`src/rtl/imem_loader.sv`:
```
// imem_loader
//   Parametrised instruction memory with a built-in program loader.
//   A host streams a program in over a valid/ready load port. Once the
//   program is resident the core fetches words over a registered read
//   port with 1-cycle latency. Every read result carries a valid strobe
//   and an out-of-range error flag. Unused outputs are driven to zero
//   rather than left floating.
//
// Parameters
//   DATA_W : instruction word width in bits
//   ADDR_W : address width in bits
//   DEPTH  : number of words, 1 <= DEPTH <= 2**ADDR_W
//
// Ports
//   clk        : clock, rising edge
//   nrst       : asynchronous active-low reset
//   load_start : request to begin a new program load (IDLE or RUN)
//   load_valid : load_data holds a word to write
//   load_last  : with load_valid, marks the final word of the program
//   load_data  : program word
//   load_ready : loader accepts a word this cycle (high only in LOAD)
//   load_done  : a program is resident and reads are enabled (RUN)
//   load_count : number of words in the resident program
//   rd_en      : fetch request
//   rd_addr    : fetch address
//   rd_data    : fetched word, registered, zero unless rd_valid
//   rd_valid   : rd_data holds the word requested in the previous cycle
//   rd_err     : the fetch requested in the previous cycle was rejected

module imem_loader #(
  parameter int DATA_W = 18,
  parameter int ADDR_W = 4,
  parameter int DEPTH  = 16
) (
  input  logic              clk,
  input  logic              nrst,
  input  logic              load_start,
  input  logic              load_valid,
  input  logic              load_last,
  input  logic [DATA_W-1:0] load_data,
  output logic              load_ready,
  output logic              load_done,
  output logic [ADDR_W:0]   load_count,
  input  logic              rd_en,
  input  logic [ADDR_W-1:0] rd_addr,
  output logic [DATA_W-1:0] rd_data,
  output logic              rd_valid,
  output logic              rd_err
);

  localparam logic [1:0] IDLE = 2'd0;
  localparam logic [1:0] LOAD = 2'd1;
  localparam logic [1:0] RUN  = 2'd2;

  // Word count at which the buffer is full and the load ends on its own.
  localparam logic [ADDR_W:0] FULL_COUNT = (ADDR_W + 1)'(DEPTH);

  logic [1:0]        state;
  logic [1:0]        state_next;
  logic [ADDR_W-1:0] wptr;
  logic [ADDR_W-1:0] wptr_next;
  logic [ADDR_W:0]   count_next;
  logic [ADDR_W:0]   count_inc;
  logic              wr_en;
  logic              rd_ok;

  logic [DATA_W-1:0] mem [DEPTH];

  assign load_ready = (state == LOAD);
  assign load_done  = (state == RUN);
  assign count_inc  = load_count + 1'b1;

  // A fetch is honoured only while a program is resident and the address
  // falls inside it. Words beyond load_count may hold stale data from an
  // earlier, longer program and must stay unreachable.
  assign rd_ok = rd_en && (state == RUN) && ({1'b0, rd_addr} < load_count);

  // Loader next-state logic. load_start is only honoured from IDLE or RUN,
  // so a stray start during LOAD cannot restart a load in progress. The
  // load ends after the beat flagged last, or after the beat that fills
  // the buffer; in that case the whole program is kept.
  always_comb begin
    state_next = state;
    wptr_next  = wptr;
    count_next = load_count;
    wr_en      = 1'b0;
    case (state)
      IDLE: begin
        if (load_start) begin
          state_next = LOAD;
          wptr_next  = '0;
          count_next = '0;
        end
      end
      LOAD: begin
        if (load_valid) begin
          wr_en      = 1'b1;
          wptr_next  = wptr + 1'b1;
          count_next = count_inc;
          if (load_last || (count_inc == FULL_COUNT)) begin
            state_next = RUN;
          end
        end
      end
      RUN: begin
        if (load_start) begin
          state_next = LOAD;
          wptr_next  = '0;
          count_next = '0;
        end
      end
      default: begin
        state_next = IDLE;
        wptr_next  = '0;
        count_next = '0;
      end
    endcase
  end

  // Loader state, write pointer and program length.
  always_ff @(posedge clk or negedge nrst) begin
    if (!nrst) begin
      state      <= IDLE;
      wptr       <= '0;
      load_count <= '0;
    end else begin
      state      <= state_next;
      wptr       <= wptr_next;
      load_count <= count_next;
    end
  end

  // Program storage. Reset clears every word so that a fresh block never
  // exposes undefined contents.
  always_ff @(posedge clk or negedge nrst) begin
    if (!nrst) begin
      for (int i = 0; i < DEPTH; i++) begin
        mem[i] <= '0;
      end
    end else if (wr_en) begin
      mem[wptr] <= load_data;
    end
  end

  // Registered read port. Each request yields exactly one result cycle:
  // data with rd_valid, or zero with rd_err. No request yields zero with
  // both flags low.
  always_ff @(posedge clk or negedge nrst) begin
    if (!nrst) begin
      rd_data  <= '0;
      rd_valid <= 1'b0;
      rd_err   <= 1'b0;
    end else begin
      rd_valid <= rd_ok;
      rd_err   <= rd_en && !rd_ok;
      if (rd_ok) begin
        rd_data <= mem[rd_addr];
      end else begin
        rd_data <= '0;
      end
    end
  end

endmodule

```
`config.mk`:
```
export PLATFORM = ihp-sg13g2
export DESIGN_NAME = imem_loader
export DESIGN_NICKNAME = d
export VERILOG_FILES = /design/src/rtl/imem_loader.sv
export SDC_FILE = /design/constraint.sdc
export NUM_CORES = 1
export LEC_CHECK = 0
export BUFFER_PORTS_ARGS = -buffer_cell sg13g2_buf_1
export CORE_AREA = 25 25 260 263
export DETAILED_ROUTE_END_ITERATION = 12
export DIE_AREA = 0 0 285 288
export GPL_TIMING_DRIVEN = 0
export PLACE_DENSITY = 0.72
export SLEW_MARGIN = 20
export SYNTH_ARGS = -nofsm -noshare
export SYNTH_HDL_FRONTEND = slang
export SYNTH_SLANG_ARGS = --single-unit
```
`constraint.sdc`:
```
create_clock -name clk -period 1.4 [get_ports clk]
set_input_delay 0.14 -clock clk [delete_from_list [all_inputs] [get_ports clk]]
set_output_delay 0.14 -clock clk [all_outputs]
set_load 0.01 [all_outputs]
```
`ihp-sg13g2_excerpts/config.mk`:
```
# Some lines of ihp-sg13g2/config.mk
# The design's config.mk overrides what is set with ?=.
export DONT_USE_CELLS += \
sg13g2_lgcp_1 \
sg13g2_sighold \
sg13g2_slgcp_1 \
sg13g2_dfrbp_2
export MIN_ROUTING_LAYER    ?= Metal2
export MAX_ROUTING_LAYER    ?= Metal5
```
`ihp-sg13g2_excerpts/tech.lef`:
```
# Some lines of ihp-sg13g2/lef/sg13g2_tech.lef
LAYER Metal2
  TYPE ROUTING ;
  DIRECTION VERTICAL ;
  PITCH 0.48 ;
  WIDTH 0.20 ;
END Metal2
LAYER Metal3
  TYPE ROUTING ;
  DIRECTION HORIZONTAL ;
  PITCH 0.42 ;
  WIDTH 0.20 ;
END Metal3
LAYER Metal4
  TYPE ROUTING ;
  DIRECTION VERTICAL ;
  PITCH 0.48 ;
  WIDTH 0.20 ;
END Metal4
LAYER Metal5
  TYPE ROUTING ;
  DIRECTION HORIZONTAL ;
  PITCH 0.42 ;
  WIDTH 0.20 ;
END Metal5
# Some lines of ihp-sg13g2/lef/sg13g2_stdcell.lef
SITE CoreSite
  CLASS CORE ;
  SIZE 0.48 BY 3.78 ;
END CoreSite
```
`ihp-sg13g2_excerpts/setRC.tcl`:
```
# Some lines of ihp-sg13g2/setRC.tcl
# kohm/um and pF/um, for estimates until the routed wires are extracted.
set_layer_rc -layer Metal2 -resistance 2.53519E-03 -capacitance 1.69121E-04
set_layer_rc -layer Metal3 -resistance 1.54329E-03 -capacitance 1.82832E-04
set_layer_rc -layer Metal4 -resistance 6.31424E-04 -capacitance 1.66454E-04
set_layer_rc -layer Metal5 -resistance 6.84051E-04 -capacitance 8.57431E-05
set_wire_rc -signal -resistance 2.07259E-03 -capacitance 1.73072E-04
set_wire_rc -clock -resistance 2.48603E-03 -capacitance 1.44812E-04
```
`ihp-sg13g2_excerpts/cells.lib`:
```
/* An excerpt, not the whole library; the values are those that the flow read. It holds, for a
   selection of cell families, the type with the most total area after synthesis (run 1). Some cells
   of the worst setup path after synthesis (run 1) are included. Some of that path's arcs have their
   delay table, in full. Of an arc's conditions, only those that set its delay on the path are kept.
   The other tables are samples, cut to their first index points. Everything else is left out. */
/* ihp-sg13g2/lib/sg13g2_stdcell_typ_1p20V_25C.lib */
library (sg13g2_stdcell_typ_1p20V_25C) {
  delay_model : table_lookup;
  capacitive_load_unit (1,pf);
  leakage_power_unit : "1pW";
  time_unit : "1ns";
  voltage_unit : "1V";
  nom_temperature : 25;
  nom_voltage : 1.2;
  operating_conditions (sg13g2_stdcell_typ_1p20V_25C) {
    process : 1;
    temperature : 25;
    voltage : 1.2;
  }
  power_lut_template (POWER_7x7ds1) {
    variable_1 : input_transition_time;
    variable_2 : total_output_net_capacitance;
  }
  lu_table_template (TIMING_DELAY_7x7ds1) {
    variable_1 : input_net_transition;
    variable_2 : total_output_net_capacitance;
  }
  power_lut_template (passive_POWER_7x1ds1) {
    variable_1 : input_transition_time;
  }
  cell (sg13g2_buf_8) {
    area : 23.5872;
    cell_leakage_power : 692.69;
    pin (X) {
      direction : "output";
      function : "A";
      max_capacitance : 2.4;
    }
    pin (A) {
      direction : "input";
      capacitance : 0.00856578;
      rise_capacitance : 0.00870885;
      fall_capacitance : 0.00842272;
    }
  }
  cell (sg13g2_dfrbpq_1) {
    area : 48.9888;
    cell_leakage_power : 510.516;
    pin (Q) {
      direction : "output";
      function : "IQ";
      max_capacitance : 0.3;
    }
    pin (CLK) {
      direction : "input";
      capacitance : 0.00276968;
      rise_capacitance : 0.00296935;
      fall_capacitance : 0.00253673;
      internal_power () {
        rise_power (passive_POWER_7x1ds1) {
          index_1 ("0.0186, 0.0966");
          values ( \
            "0.0110468, 0.0106605" \
          );
        }
      }
    }
    pin (D) {
      direction : "input";
      capacitance : 0.00141962;
      rise_capacitance : 0.00140953;
      fall_capacitance : 0.00142972;
    }
    pin (RESET_B) {
      direction : "input";
      capacitance : 0.00508666;
      rise_capacitance : 0.00509659;
      fall_capacitance : 0.00507838;
    }
    ff (IQ,IQN) {
      clear : "RESET_B'";
      clocked_on : "CLK";
      next_state : "D";
    }
  }
  cell (sg13g2_mux2_1) {
    area : 18.144;
    cell_leakage_power : 246.339;
    pin (X) {
      direction : "output";
      function : "(!S*A0)+(S*A1)";
      max_capacitance : 0.3;
      internal_power () {
        related_pin : "S";
        rise_power (POWER_7x7ds1) {
          index_1 ("0.0186, 0.0966");
          index_2 ("0.001, 0.0234");
          values ( \
            "0.00907677, 0.00945737", \
            "0.00898543, 0.00934673" \
          );
        }
      }
    }
    pin (A0) {
      direction : "input";
      capacitance : 0.00278055;
      rise_capacitance : 0.00282301;
      fall_capacitance : 0.00273808;
    }
    pin (A1) {
      direction : "input";
      capacitance : 0.00288461;
      rise_capacitance : 0.0029269;
      fall_capacitance : 0.00284232;
    }
    pin (S) {
      direction : "input";
      capacitance : 0.00505031;
      rise_capacitance : 0.00509659;
      fall_capacitance : 0.00500403;
    }
  }
  cell (sg13g2_mux2_2) {
    area : 19.9584;
    pin (X) {
      direction : "output";
      function : "(!S*A0)+(S*A1)";
      max_capacitance : 0.6;
      timing () {
        related_pin : "S";
        timing_sense : negative_unate;
        timing_type : combinational;
        when : "(A0 * !A1)";
        cell_fall (TIMING_DELAY_7x7ds1) {
          index_1 ("0.0186, 0.0966, 0.174, 0.3294, 0.6408, 1.263, 2.5074");
          index_2 ("0.001, 0.0468, 0.078, 0.1296, 0.216, 0.36, 0.6");
          values ( \
            "0.15996, 0.238554, 0.27659, 0.335951, 0.43254, 0.592519, 0.858846", \
            "0.193317, 0.272163, 0.310003, 0.369416, 0.466192, 0.626262, 0.892759", \
            "0.214624, 0.293276, 0.331283, 0.390525, 0.48729, 0.647503, 0.913652", \
            "0.245266, 0.323874, 0.36169, 0.42102, 0.517797, 0.677954, 0.944068", \
            "0.28999, 0.36845, 0.406695, 0.465923, 0.56268, 0.722743, 0.98889", \
            "0.352524, 0.431608, 0.469421, 0.528779, 0.62552, 0.785975, 1.05203", \
            "0.437078, 0.517357, 0.555379, 0.61486, 0.71183, 0.872073, 1.13843" \
          );
        }
      }
    }
    pin (A0) {
      direction : "input";
      capacitance : 0.00277208;
      rise_capacitance : 0.00281155;
      fall_capacitance : 0.0027326;
    }
    pin (A1) {
      direction : "input";
      capacitance : 0.00287527;
      rise_capacitance : 0.00291488;
      fall_capacitance : 0.00283566;
    }
    pin (S) {
      direction : "input";
      capacitance : 0.00504218;
      rise_capacitance : 0.0050886;
      fall_capacitance : 0.00499575;
    }
  }
  cell (sg13g2_nand2b_1) {
    area : 9.072;
    cell_leakage_power : 128.618;
    pin (Y) {
      direction : "output";
      function : "!(!A_N*B)";
      max_capacitance : 0.3;
    }
    pin (A_N) {
      direction : "input";
      capacitance : 0.00224218;
      rise_capacitance : 0.0022721;
      fall_capacitance : 0.00221226;
    }
    pin (B) {
      direction : "input";
      capacitance : 0.00302537;
      rise_capacitance : 0.00314371;
      fall_capacitance : 0.00290704;
    }
  }
  cell (sg13g2_nor2_1) {
    area : 7.2576;
    pin (Y) {
      direction : "output";
      function : "!(A+B)";
      max_capacitance : 0.3;
      timing () {
        related_pin : "B";
        timing_sense : negative_unate;
        timing_type : combinational;
        cell_rise (TIMING_DELAY_7x7ds1) {
          index_1 ("0.0186, 0.0966, 0.174, 0.3294, 0.6408, 1.263, 2.5074");
          index_2 ("0.001, 0.0234, 0.039, 0.0648, 0.108, 0.18, 0.3");
          values ( \
            "0.0354437, 0.167884, 0.257977, 0.406183, 0.654438, 1.06774, 1.75696", \
            "0.0583183, 0.203188, 0.293381, 0.442158, 0.690831, 1.10461, 1.79402", \
            "0.0706742, 0.236449, 0.327929, 0.476635, 0.725244, 1.14, 1.82824", \
            "0.0875366, 0.294866, 0.395804, 0.54924, 0.798443, 1.21217, 1.90141", \
            "0.110238, 0.382659, 0.507416, 0.682432, 0.944948, 1.36212, 2.05097", \
            "0.139966, 0.503209, 0.664244, 0.885028, 1.19355, 1.64636, 2.34522", \
            "0.178398, 0.659607, 0.878351, 1.16965, 1.5666, 2.11326, 2.89652" \
          );
        }
      }
    }
    pin (A) {
      direction : "input";
      capacitance : 0.00304068;
      rise_capacitance : 0.00301218;
      fall_capacitance : 0.00306918;
    }
    pin (B) {
      direction : "input";
      capacitance : 0.00291906;
      rise_capacitance : 0.00299277;
      fall_capacitance : 0.00284534;
    }
  }
  cell (sg13g2_o21ai_1) {
    area : 9.072;
    cell_leakage_power : 126.64;
    pin (Y) {
      direction : "output";
      function : "!((A1+A2)*B1)";
      max_capacitance : 0.3;
    }
    pin (A1) {
      direction : "input";
      capacitance : 0.00337155;
      rise_capacitance : 0.00346418;
      fall_capacitance : 0.00327892;
    }
    pin (A2) {
      direction : "input";
      capacitance : 0.0033406;
      rise_capacitance : 0.00352754;
      fall_capacitance : 0.00315366;
    }
    pin (B1) {
      direction : "input";
      capacitance : 0.00320963;
      rise_capacitance : 0.00329962;
      fall_capacitance : 0.00311964;
    }
  }
}
```
Word level (Yosys, flattened, before mapping) --
Cells that the tools add are included.
Storage, ports and cells: latch bits 0, memories 0, bits in read-only memories 0, bits of input ports 28, memory bits (writable) 0, bits in registers 319, word-level logic and storage cells 65
Operators by class: bitwise gates (word level) 2, muxes and demuxes 19, reduce and logical (&&, ||, !) cells 10, multipliers 0, div/mod/pow operators 0, magnitude comparators 4, shifts and indexed selects 0, equal/unequal tests 6, add/sub/neg operators 2
Operators with widths (count):
- $bwmux 288 | 1
- $bmux 18 s4 | 1
- $demux 18 s4 | 1
- $mux 18 | 4
- $ge 5x5->1 const B | 2
- $mux 5 | 2
- $not 4->5 | 2
- $pmux 5 s2 | 1
- $mux 4 | 2
- $pmux 4 s2 | 1
- $mux 2 | 3
- $add 5x1->5 const B | 1
- $eq 5x5->1 const B | 1
- $lt 4x5->1 | 1
- $lt 5x1->1 const B | 1
- $add 4x1->4 const B | 1
- $logic_and 1x1->1 | 4
- $ne 2x1->1 const B | 2
- $pmux 2 s2 | 1
- $reduce_and 3->1 | 1
- $eq 2x1->1 const B | 1
- $eq 2x2->1 const B | 1
- $logic_not 2->1 | 1
- $mux 1 | 2
- 5 further kinds | 5

Depth between registers and ports, before layout --
Gate-level depths: netlist (run 1).
depth after elaboration 6, depth in mapped cells 8, depth with buffers taken out 6

Worst setup path after synthesis (run 1) --
No wires, ideal clock.
kind flip-flop to flip-flop, start point register state[1], end point register mem[10] (netlist name), cell stages (with the launch flop) 8, path buffers 2, arrival time 1.066 ns, setup slack 0.211 ns, library setup time 0.123 ns, cells stage by stage dfrbpq_1 -> nand2b_2 -> inv_8 -> nand4_1 -> nor2_1 -> buf_8 -> buf_16 -> mux2_2
On the way: cells in the longest elaborated chain, start to end 2
Ends and longest elaborated chain:
- start: declaration | RTL line 58 | logic [1:0] state;
- start signal: assignment | RTL line 127 | state <= state_next;
- $eq 2x1->1
- via load_ready | RTL line 41 | output logic load_ready,
- $mux 1 | RTL line 87 | case (state)
- end signal: indexed assignment | RTL line 141 | mem[wptr] <= load_data;
- end: declaration | RTL line 67 | logic [DATA_W-1:0] mem [DEPTH];
The timed path passes the listed nets, and every way through them passes these cells. A chain may end at the register's enable or synchronous reset.

Final worst setup path (run 1) --
start point register state[1], end point register mem[137] (netlist name)
On the way: cells in the longest elaborated chain, start to end 2
Ends and longest elaborated chain (RTL line):
- $eq 2x1->1 | 87
- $mux 1 | 87
Every way passes these cells.

Use of the excerpt's cells after synthesis (run 1) --
Instances and area:
- dfrbpq_1 | count 319, area 15627.4 um^2
- mux2_1 | count 245, area 4445.3 um^2
- mux2_2 | count 54, area 1077.8 um^2
- buf_8 | count 21, area 495.3 um^2
- nand2b_1 | count 34, area 308.4 um^2
- o21ai_1 | count 33, area 299.4 um^2
- nor2_1 | count 30, area 217.7 um^2
- other types (24) | count 244, area 4161.3 um^2
- all cells | count 980, area 26632.6 um^2

Slew, load and delay along the worst setup path after synthesis (run 1) --
No wires, ideal clock.
Launch: kind flip-flop to flip-flop, launch clock arrival 0.0000 ns
Arc by arc:
- dfrbpq_1 | arc CLK to Q, transitions rise to fall, input transition 0.0000 ns, load capacitance 0.0071 pF, cell delay 0.1603 ns
- nand2b_2 | arc A_N to Y, transitions fall to fall, input transition 0.0321 ns, load capacitance 0.0337 pF, cell delay 0.1651 ns
- inv_8 | arc A to Y, transitions fall to rise, input transition 0.1165 ns, load capacitance 0.0341 pF, cell delay 0.0502 ns
- nand4_1 | arc D to Y, transitions rise to fall, input transition 0.0410 ns, load capacitance 0.0139 pF, cell delay 0.1937 ns
- nor2_1 | arc B to Y, transitions fall to rise, input transition 0.1885 ns, load capacitance 0.0087 pF, cell delay 0.1306 ns
- buf_8 | arc A to X, transitions rise to rise, input transition 0.1154 ns, load capacitance 0.0580 pF, cell delay 0.1225 ns
- buf_16 | arc A to X, transitions rise to rise, input transition 0.0456 ns, load capacitance 0.0509 pF, cell delay 0.0790 ns
- mux2_2 | arc S to X, transitions rise to fall, input transition 0.0277 ns, load capacitance 0.0014 pF, cell delay 0.1646 ns
End of the path: arrival time 1.0660 ns, data required time 1.2769 ns, setup slack 0.2109 ns

==> metrics.md, run 1 <==
| Metric | Value |
|---|---|
| Synth area leader | dfrbpq_1 |
| Mapped Area | ~27,000 sq um |
| Die area | about 82,000 sq um |
| Setup-failing EPs final | 0 |
| CP max FO | 8 |
| Clock Sinks | between 300 and 400 |
| Vias per std cell | 7.481 |
| RSZ-0062 raised after global routing | true |
| Most used DFF post-synth | dfrbpq_1 |
| Layout Nets | around 1,300 |
| Reg2reg setup slack | approximately 0.017 ns |
| Multi-input gate area | between 9000 and 10,000 sq um |
| Pwr Density | approximately 810 nW/um^2 |
| Mapped Nets | 1,008 |
| Max-fanout violation count | 0 |
| Synth Area per Inst | between 20 and 30 sq um |
| Storage cell area | 15,630 sq um |
| Area delta synth->final | 19.48% |
| CP Launch Type | flop |
| CP required | about 1.6 ns |
| Post-synth top area share | 0.5868 |
| Antenna violations before repair | 0 |
| Mapped Cells | 980 |
| Sequential share of the synthesized area | 0.5868 |
| Port Buffer Count | 32 |
| Inserted Clock Buffers | 49 |
| Lkg Pwr | approximately 1700 nW |
| Hpwl dp | ~42,000 um |
| Largest net degree at the start of global routing | 9 |
| DR vias | between 9,000 and 10,000 |
| Setup WS pre-CTS | -0.9575 ns |
| Arr. time, crit path | roughly 1.6 ns |
| Starting density of the core | 0.4852 |
| Routability cong. | 0.4723 |
| Slew @ Worst Pin | approximately 0.48 ns |
| Total global routing overflow | 0 |
| Critical path startpoint | state[1]$_DFFE_PN0P_ |
| Dominant cells by area after synthesis | dfrbpq_1, mux2_1, mux4_1, mux2_2, buf_8 |
| Gr usage total | 0.09180 |
| Max Freq | between 700 and 800 MHz |
| RR Endpoint | mem[137]$_DFFE_PN0P_ |
| Count leader, synth | dfrbpq_1 |
| Final Critical Period | ~1.4 ns |
| Max Cap Viol | 0 |
| Number of core rows | 62 |
| R2R cell count | 10 |
| CTS root buf | buf_8 |
| N_diodes | 0 |
| Latest clock arrival within the worst-skew pair | around 0.31 ns |
| Final Cycle Share | 0.9880 |
| Final setup margin | about 0.017 ns |
| Clk slew on worst S/H paths | about 0.03 ns |
| DRT Pass-1 Iters | 5 |
| Status | finished clean |
| CTS tree | built |
| DIE WIDTH | 285 um |
| Initial DRC count | 597 |
| Yosys warnings | 1 |
| Vias in the first global route | 9,849 |
| Avg WL per Cell | 47.25 um |
| Worst Clk Skew | approximately 0.011 ns |
| N_taps | 0 |
| #FFs+latches synth | around 320 |
| H-Tree Depth | 3 |
| Post-route antenna net violation count | 0 |
| Max Root-Sink Buffers | 3 |
| Slew Viols, Final | 0 |
| Post-synth top cells | dfrbpq_1, mux2_1, mux4_1, buf_1, mux2_2 |
| Max-slew headroom | 0.8096 |
| Routed wire length | 58,930 um |
| Setup Crit Path Kind | flop to flop |
| Drc violations | 0 |
| Min-Delay Path Class | input port to flop |
| Yosys cell types | 31 |
| CP endpoint kind | flop |
| Layout cell share with drive strength beyond 1 | 0.1997 |
| Hold Fails Final Rpt | 0 |
| Peak supply drop | 12.97 mV |
| Util after Layout | 0.5797 |
| Chip height | 288 um |
| I/O pins | 55 |
| Filler cell count | between 2,000 and 2,500 |
| FF-to-FF Start | state[1]$_DFFE_PN0P_ |
| First-pass GRT wire length | between 80,000 and 90,000 um |
| End of the critical path | mem[137]$_DFFE_PN0P_ |
| Core area | ~55,000 sq um |
layout by cell type (no fill, tap or decap), types with 2 or more instances in the layout:
cell type    n
dfrbpq_1   318
mux2_1     245
buf_1      198
buf_16      75
mux4_1      61
mux2_2      54
buf_2       40
buf_8       39
o21ai_1     33
nand2b_1    32
a22oi_1     25
nor2_1      19
buf_4       17
a21oi_1     15
nor2_2      12
a221oi_1    10
inv_1        7
nor2b_1      6
nand3_1      5
nand2_1      4
and2_1       4
nor3_2       4
a21o_1       4
nand2b_2     3
nand3b_1     2
nand2_2      2
nand4_1      2
or2_1        2
xnor2_1      2
xor2_1       2
worst min-delay path by stage:
stage	start	end	slack (ns)	cells past startpoint
CTS	load_last	state[1]$_DFFE_PN0P_	0.05	3
finish	load_last	state[1]$_DFFE_PN0P_	0.06	3
detailed placement	rd_en	rd_err$_DFF_PN0_	0.30	2
global placement	rd_en	rd_err$_DFF_PN0_	0.30	2
floorplan	rd_en	rd_err$_DFF_PN0_	0.23	1
global route	load_last	state[1]$_DFFE_PN0P_	0.05	3
cells by family after synthesis:
group	Yosys count	share of synthesized area
AO/OA/AOI/OAI	88	0.03423
XOR/XNOR	4	0.002180
buffers and inverters	111	0.05001
flip-flops	319	0.5868
multiplexers	360	0.2946
AND/OR/NAND/NOR	98	0.03216
worst max-delay path, stage by stage (launching register included):
cell and delay [ns]:
dfrbpq_1 0.17, nand2b_2 0.17, inv_8 0.04, buf_16 0.07
nand3_1 0.11, buf_1 0.11, nor3_2 0.14, buf_8 0.13
buf_16 0.08, buf_16 0.08, mux2_1 0.16
power breakdown:
group	switching, mW	internal [mW]
clock network	2.58	4.61
logic	1.33	1.90
registers	0.620	14.7
total	4.53	21.2
layout make-up:
| type | instances | share of cell area |
|---|---|---|
| flip-flops and latches | 319 | 0.4911 |
| plain buffers | 99 | 0.04327 |
| multi-input cells | 550 | 0.3065 |
| clock buffers | 49 | 0.06369 |
| repair buffers | 222 | 0.09368 |
| inverters | 7 | 0.001596 |
| clock inverters | 1 | 0.0001710 |
through the flow:
stage | hold slack, ns | instance area (sq um) | cells | total power [mW] | setup TNS (ns)
CTS | 0.04675 | 31050 | 1224 | 25.57 | 0
global placement | 0.3016 | 26870 | 1012 | 18.35 | -2012.68
floorplan | 0.2265 | 26630 | 980 | 17.36 | 0
detailed placement | 0.3023 | 27870 | 1151 | 18.32 | -152.07
finish | 0.05991 | 31820 | 1247 | 25.77 | 0
global route | 0.04747 | 31820 | 1247 | 26.38 | -4.242
per-layer routing:
metal	vias to the layer above	global-route usage	wire, um
Metal5	-	0	71
Metal4	10	0.005337	1884
Metal3	198	0.1502	26680
Metal2	4679	0.2182	30290
Metal1	4442	-	-
flip-flops by register name, summed over array words and instances, names as in the netlist:
name,flops
rd_valid,1
rd_data,18
mem,288
rd_err,1
wptr,4
state,2
load_count,5
what timing repair did:
item / in CTS / in global routing
hold endpoints to repair: 1 / 0
hold buffers: 1 / 0
setup buffers: 22 / 30
pin swaps: 6 / 10
endpoints found under the setup margin: 291 / 175
resized for setup: 148 / 48
Power figures use the tool's default switching activity.
==> inputs of run 2 (changes only) <==
- CORE_AREA: 25 25 260 263 -> 25 25 239 285
- DIE_AREA: 0 0 285 288 -> 0 0 264 310
==> metrics.md, run 2 (synthesis results as in run 1) <==
| Metric | Value |
|---|---|
| Min-Delay Path Class | input port to flop |
| Worst Clk Skew | around 0.0093 ns |
| Failing checks | negative setup slack |
| CTS root buf | buf_8 |
| Register with the most flip-flops | mem |
| Setup TNS | -0.1125 ns |
| Final setup margin | -0.01896 ns |
| N_taps | 0 |
| Die area | approximately 80,000 sq um |
| Port Buffer Count | 32 |
| Routed wire length | slightly below 60,000 um |
| H-Tree Depth | 3 |
| Setup-failing EPs final | 20 |
| Vias in the first global route | about 9,900 |
| Clock Sinks | between 300 and 400 |
| Post-route antenna net violation count | 0 |
| Tot Pwr | between 20 and 30 mW |
| Largest register FFs | around 290 |
| Worst path most repeated cell | buf_16 |
| Hold Path Origin | load_last |
| Antenna violations before repair | 0 |
| Worst path top cell family by delay | buffers and inverters |
| Starting density of the core | 0.4862 |
| Hpwl dp | 41,820 um |
| Sw Share | 0.1763 |
| DIE WIDTH | about 260 um |
| Inserted Clock Buffers | 49 |
| Metal2 Usage GRT | 0.2177 |
| Lkg Pwr | 1721 nW |
| Total global routing overflow | 0 |
| GR Util Metal4 | 0.003589 |
| Avg WL per Cell | between 40 and 50 um |
| Critical path startpoint | state[1]$_DFFE_PN0P_ |
| Worst path bufs/invs | 7 |
| Largest regs | mem x288, rd_data x18, load_count x5 |
| Slew Viols, Final | 0 |
| CP required | around 1.6 ns |
| GR peak layer | Metal2 |
| Max Root-Sink Buffers | 3 |
| Gr usage total | 0.09124 |
| Most frequent cells in the layout | dfrbpq_1, mux2_1, buf_1 |
| Number of core rows | 68 |
| Area delta synth->final | 20.27% |
| Core area | roughly 55,000 sq um |
| Final Critical Period | roughly 1.4 ns |
| Clk slew on worst S/H paths | 0.03 ns |
| CP endpoint kind | flop |
| Slew @ Worst Pin | 0.5561 ns |
| CP max FO | 3 |
| Drc violations | 0 |
| Final Cell Area | around 32,000 sq um |
| Layout Nets | 1,297 |
| CP Launch Type | flop |
| Status | complete, but fails checks |
| Vias per std cell | between 7 and 8 |
| DRT Pass-1 Iters | 5 |
| CTS tree | built |
| Setup Crit Path Kind | flop to flop |
| Chip height | a little over 300 um |
| Max-slew headroom | 0.7782 |
| First-pass GRT wire length | approximately 83,000 um |
| Largest net degree at the start of global routing | 9 |
| Net switching power | approximately 4.5 mW |
| CP Cell Sequence | nand2b_2, inv_8, buf_16, nand3_1, buf_1, nor3_2, buf_4, buf_16, buf_16, buf_1, mux2_1 |
| Arr. time, crit path | approximately 1.6 ns |
| Fin cells | roughly 1,300 |
| Most common cell after layout, fill and taps aside | dfrbpq_1 |
| RSZ-0062 raised after global routing | true |
| Max Freq | between 700 and 800 MHz |
| Pwr Density | about 810 nW/um^2 |
| Dpl cells | 1,149 |
| Routability cong. | about 0.5 |
| Peak supply drop | 15.64 mV |
| Initial DRC count | 525 |
| Final Cycle Share | 1.014 |
| Max-fanout violation count | 0 |
| Filler cell count | roughly 2,500 |
| Hold Fails Final Rpt | 0 |
| Max Cap Viol | 0 |
| I/O pins | 55 |
| Placed standard-cell area | approximately 28,000 sq um |
| N_diodes | 0 |
| Reg power frac | 0.594 |
| Crit path largest cell delay | between 0.15 and 0.2 ns |
| FF-to-FF Start | state[1]$_DFFE_PN0P_ |
| Clk pwr share | 0.281 |
| Util after Layout | 0.5847 |
| Layout cell share with drive strength beyond 1 | 0.1948 |
| Gate power share | 0.125 |
| Reg2reg setup slack | -0.02 ns |
| Pint | 21.25 mW |
| GR Metal3 Demand/Resource | 0.1500 |
| Slowest cell on crit path | dfrbpq_1 |
| Latest clock arrival within the worst-skew pair | ~0.32 ns |
| DR vias | 9,336 |
[run 2: power by group through the flow]
stage / sequential (mW) / clock [mW] / combinational (mW)
floorplan: 15.2 / 0 / 2.15
global placement: 15.7 / 0 / 2.69
detailed placement: 15.4 / 0 / 2.89
CTS: 15.3 / 7.21 / 3.06
global route: 15.4 / 7.53 / 3.43
finish: 15.3 / 7.24 / 3.22
[run 2: tightest hold or removal path: stages]
cell and delay, ns:
buf_1 0.06, nor2_1 0.07, o21ai_1 0.06
[run 2: metal layers]
| metal | up-vias | wire, um | part of all wire |
|---|---|---|---|
| Metal4 | 6 | 1899 | 0.032 |
| Metal2 | 4670 | 30500 | 0.52 |
| Metal5 | - | 62 | 0.0011 |
| Metal1 | 4470 | - | - |
| Metal3 | 190 | 26530 | 0.45 |
[run 2: what timing repair did]
| action | in CTS | in global routing |
|---|---|---|
| hold buffers | 1 | 0 |
| resized for setup | 142 | 45 |
| endpoints found under the hold margin | 1 | 0 |
| pin swaps | 9 | 10 |
| endpoints found under the setup margin | 291 | 147 |
| setup buffers | 19 | 49 |
[run 2: final timing paths]
path | end | cells past startpoint
worst max-delay path | mem[135]$_DFFE_PN0P_ | 11
worst min-delay path | state[1]$_DFFE_PN0P_ | 3
worst max register to register | mem[135]$_DFFE_PN0P_ | 11
worst min register to register | mem[229]$_DFFE_PN0P_ | 1
max in group asynchronous | mem[186]$_DFFE_PN0P_ | 6
min in group asynchronous | mem[265]$_DFFE_PN0P_ | 3
[run 2: layout make-up]
| class | instances | area, sq um | area share |
|---|---|---|---|
| sequential | 319 | 15630 | 0.4879 |
| multi-input combinational | 550 | 9743 | 0.3042 |
| timing repair buffer | 238 | 3088 | 0.09641 |
| clock buffer | 49 | 2027 | 0.06327 |
| buffer | 104 | 1488 | 0.04645 |
| inverter | 7 | 50.80 | 0.001586 |
| clock inverter | 1 | 5.443 | 0.0001699 |
[run 2: per-stage QoR]
stage | hold slack (ns) | setup slack [ns]
floorplan | 0.2265 | 0.2109
finish | 0.04241 | -0.01896
detailed placement | 0.3072 | -0.9506
global placement | 0.3061 | -6.477
CTS | 0.01999 | 0.0005335
global route | 0.01903 | -0.1149
==> inputs of run 3 (changes only) <==
- CORE_AREA: 25 25 239 285 -> 25 25 191 359
- DIE_AREA: 0 0 264 310 -> 0 0 216 384
- PLACE_DENSITY: 0.72 -> 0.74
- clock period: 1.4 -> 1.2 ns (I/O delays scaled with it)
==> metrics.md, run 3 (synthesis results as in run 1) <==
| Metric | Value |
|---|---|
| Status | complete, but fails checks |
| Failing checks | negative setup slack |
| Worst hold endpoint | state[1]$_DFFE_PN0P_ |
| Hold Fails Final Rpt | 0 |
| CP required | about 1.3 ns |
| Peak supply drop | between 10 and 15 mV |
| Core area | ~54,000 sq um |
| Final setup margin | -0.3602 ns |
| Min-Delay Path Class | input port to flop |
| Chip height | 384 um |
| Metal4 routed WL | around 5400 um |
| Storage cell area | between 15,000 and 20,000 sq um |
| CP endpoint kind | flop |
| RSZ-0062 raised after global routing | true |
| Lkg Pwr | 1652 nW |
| Inserted Clock Buffers | 49 |
| Total global routing overflow | 0 |
| Antenna violations before repair | 0 |
| DRT Pass-1 Iters | 5 |
| Final Critical Period | 1.560 ns |
| Wire length on Metal2 | between 30,000 and 40,000 um |
| Slowest cell on crit path | dfrbpq_1 |
| Setup-failing EPs final | about 290 |
| Initial DRC count | 862 |
| Gate power share | 0.145 |
| Worst path bufs/invs | 7 |
| Port Buffer Count | 32 |
| N_taps | 0 |
| Avg WL per Cell | 51.68 um |
| Max-slew headroom | 0.8445 |
| Vias per std cell | a little under 8 |
| H-Tree Depth | 3 |
| Register with the most flip-flops | mem |
| Post-route antenna net violation count | 0 |
| I/O pins | 55 |
| Number of core rows | 87 |
| CTS tree | built |
| Pint | 25.87 mW |
| Max Cap Viol | 0 |
| Worst path top cell family by delay | buffers and inverters |
| DIE WIDTH | around 220 um |
| Sw Share | 0.1839 |
| Max Freq | about 640 MHz |
| Arr. time, crit path | roughly 1.7 ns |
| Max-fanout violation count | 0 |
| Pwr Density | a little over 900 nW/um^2 |
| Most common cell after layout, fill and taps aside | dfrbpq_1 |
| DR vias | roughly 10,000 |
| Most frequent cells in the layout | dfrbpq_1, mux2_1, buf_1 |
| Net switching power | slightly below 6 mW |
| Area delta synth->final | 28.31% |
| Routability cong. | between 0.4 and 0.5 |
| Worst path most repeated cell | buf_16 |
| Setup TNS | -64.99 ns |
| N_diodes | 0 |
| Die area | about 83,000 sq um |
| Hold Path Origin | load_last |
| Setup Crit Path Kind | flop to flop |
| Vias in the first global route | approximately 10,000 |
| RR Endpoint | mem[281]$_DFFE_PN0P_ |
| Clk pwr share | 0.287 |
| FF-to-FF Start | state[1]$_DFFE_PN0P_ |
| Max Root-Sink Buffers | 3 |
| R2R cell count | 12 |
| Hold path depth | 3 |
| Metal3 wire len | roughly 25,000 um |
| Clock Sinks | between 300 and 400 |
| Util after Layout | 0.6293 |
| Clk slew on worst S/H paths | around 0.020 ns |
| Final Cell Area | approximately 34,000 sq um |
| CP Launch Type | flop |
| Layout cell share with drive strength beyond 1 | 0.2425 |
| Largest regs | mem x288, rd_data x18, load_count x5 |
| Gr usage total | 0.1039 |
| Largest register FFs | approximately 290 |
| Slew @ Worst Pin | just under 0.4 ns |
| First-pass GRT wire length | approximately 93,000 um |
| CP Cell Sequence | nand2b_2, buf_1, nor2_2, buf_2, nand2_2, buf_8, nor3_2, buf_8, buf_16, buf_16, buf_16, mux2_1 |
| Routed wire length | around 67,000 um |
| Multi-input gate area | between 9000 and 10,000 sq um |
| CTS root buf | buf_16 |
| Crit path largest cell delay | approximately 0.18 ns |
| Latest clock arrival within the worst-skew pair | ~0.27 ns |
| Reg2reg setup slack | -0.36 ns |
| Layout Nets | approximately 1,300 |
| CP max FO | 8 |
| Reg power frac | 0.568 |
| Final Cycle Share | 1.300 |
| Largest net degree at the start of global routing | 9 |
| Starting density of the core | 0.4905 |
| Worst Clk Skew | roughly 0.01 ns |
| Filler cell count | roughly 2,200 |
| Hpwl dp | between 40,000 and 50,000 um |
| Slew Viols, Final | 0 |
| Tot Pwr | 31.71 mW |
| Drc violations | 0 |
| Placed standard-cell area | 27,870 sq um |
-- run 3: worst max path at each step --
stage	from	endpoint	slack [ns]	cells past startpoint
after floorplan	state[1]$_DFFE_PN0P_	mem[10]$_DFFE_PN0P_	0.01	7
after global placement	nrst	mem[69]$_DFFE_PN0P_	-6.54	1
after detailed placement	state[0]$_DFFE_PN0P_	mem[33]$_DFFE_PN0P_	-1.21	10
after CTS	state[1]$_DFFE_PN0P_	mem[61]$_DFFE_PN0P_	-0.25	12
after global routing	state[1]$_DFFE_PN0P_	mem[287]$_DFFE_PN0P_	-0.45	12
final	state[1]$_DFFE_PN0P_	mem[281]$_DFFE_PN0P_	-0.36	12
-- run 3: layer usage --
layer   share of wire  up-vias  track usage
Metal1              -     4554            -
Metal2           0.55     5239       0.2829
Metal3           0.37      461       0.1336
Metal4          0.080        2      0.01795
Metal5       0.000074        -            0
-- run 3: timing repair --
action / 4_1_cts / 5_1_grt
hold buffers: 1 / 0
setup buffers: 72 / 34
endpoints found under the hold margin: 1 / 0
pin swaps: 15 / 14
gates resized for setup: 276 / 60
endpoints found under the setup margin: 307 / 326
-- run 3: cell type report --
type                            instances  area share
Buffer                                102     0.04916
Timing Repair Buffer                  271      0.1400
Clock inverter                          1   0.0001593
Multi-Input combinational cell        550      0.2866
Inverter                                7    0.001646
Sequential cell                       319      0.4574
Clock buffer                           49     0.06504
-- run 3: worst min-delay path, cell delays in order --
cell and delay, ns:
buf_1 0.06, nor2_1 0.06, o21ai_1 0.06
-- run 3: stage by stage --
| step | instances | hold slack, ns | setup WS (ns) |
|---|---|---|---|
| 2_1_floorplan | 980 | 0.2065 | 0.01088 |
| 3_3_place_gp | 1012 | 0.2841 | -6.545 |
| 3_5_place_dp | 1150 | 0.2809 | -1.211 |
| 4_1_cts | 1271 | 0.03876 | -0.2539 |
| 5_1_grt | 1299 | 0.04253 | -0.4534 |
| 6_report | 1299 | 0.07689 | -0.3602 |
-- run 3: power groups by stage --
stage	clock [mW]	sequential (mW)	combinational, mW
floorplan	0	17.7	2.50
global placement	0	18.3	3.16
detailed placement	0	18.0	3.39
CTS	9.02	17.9	4.17
global route	9.44	18.1	4.84
finish	9.10	18.0	4.60
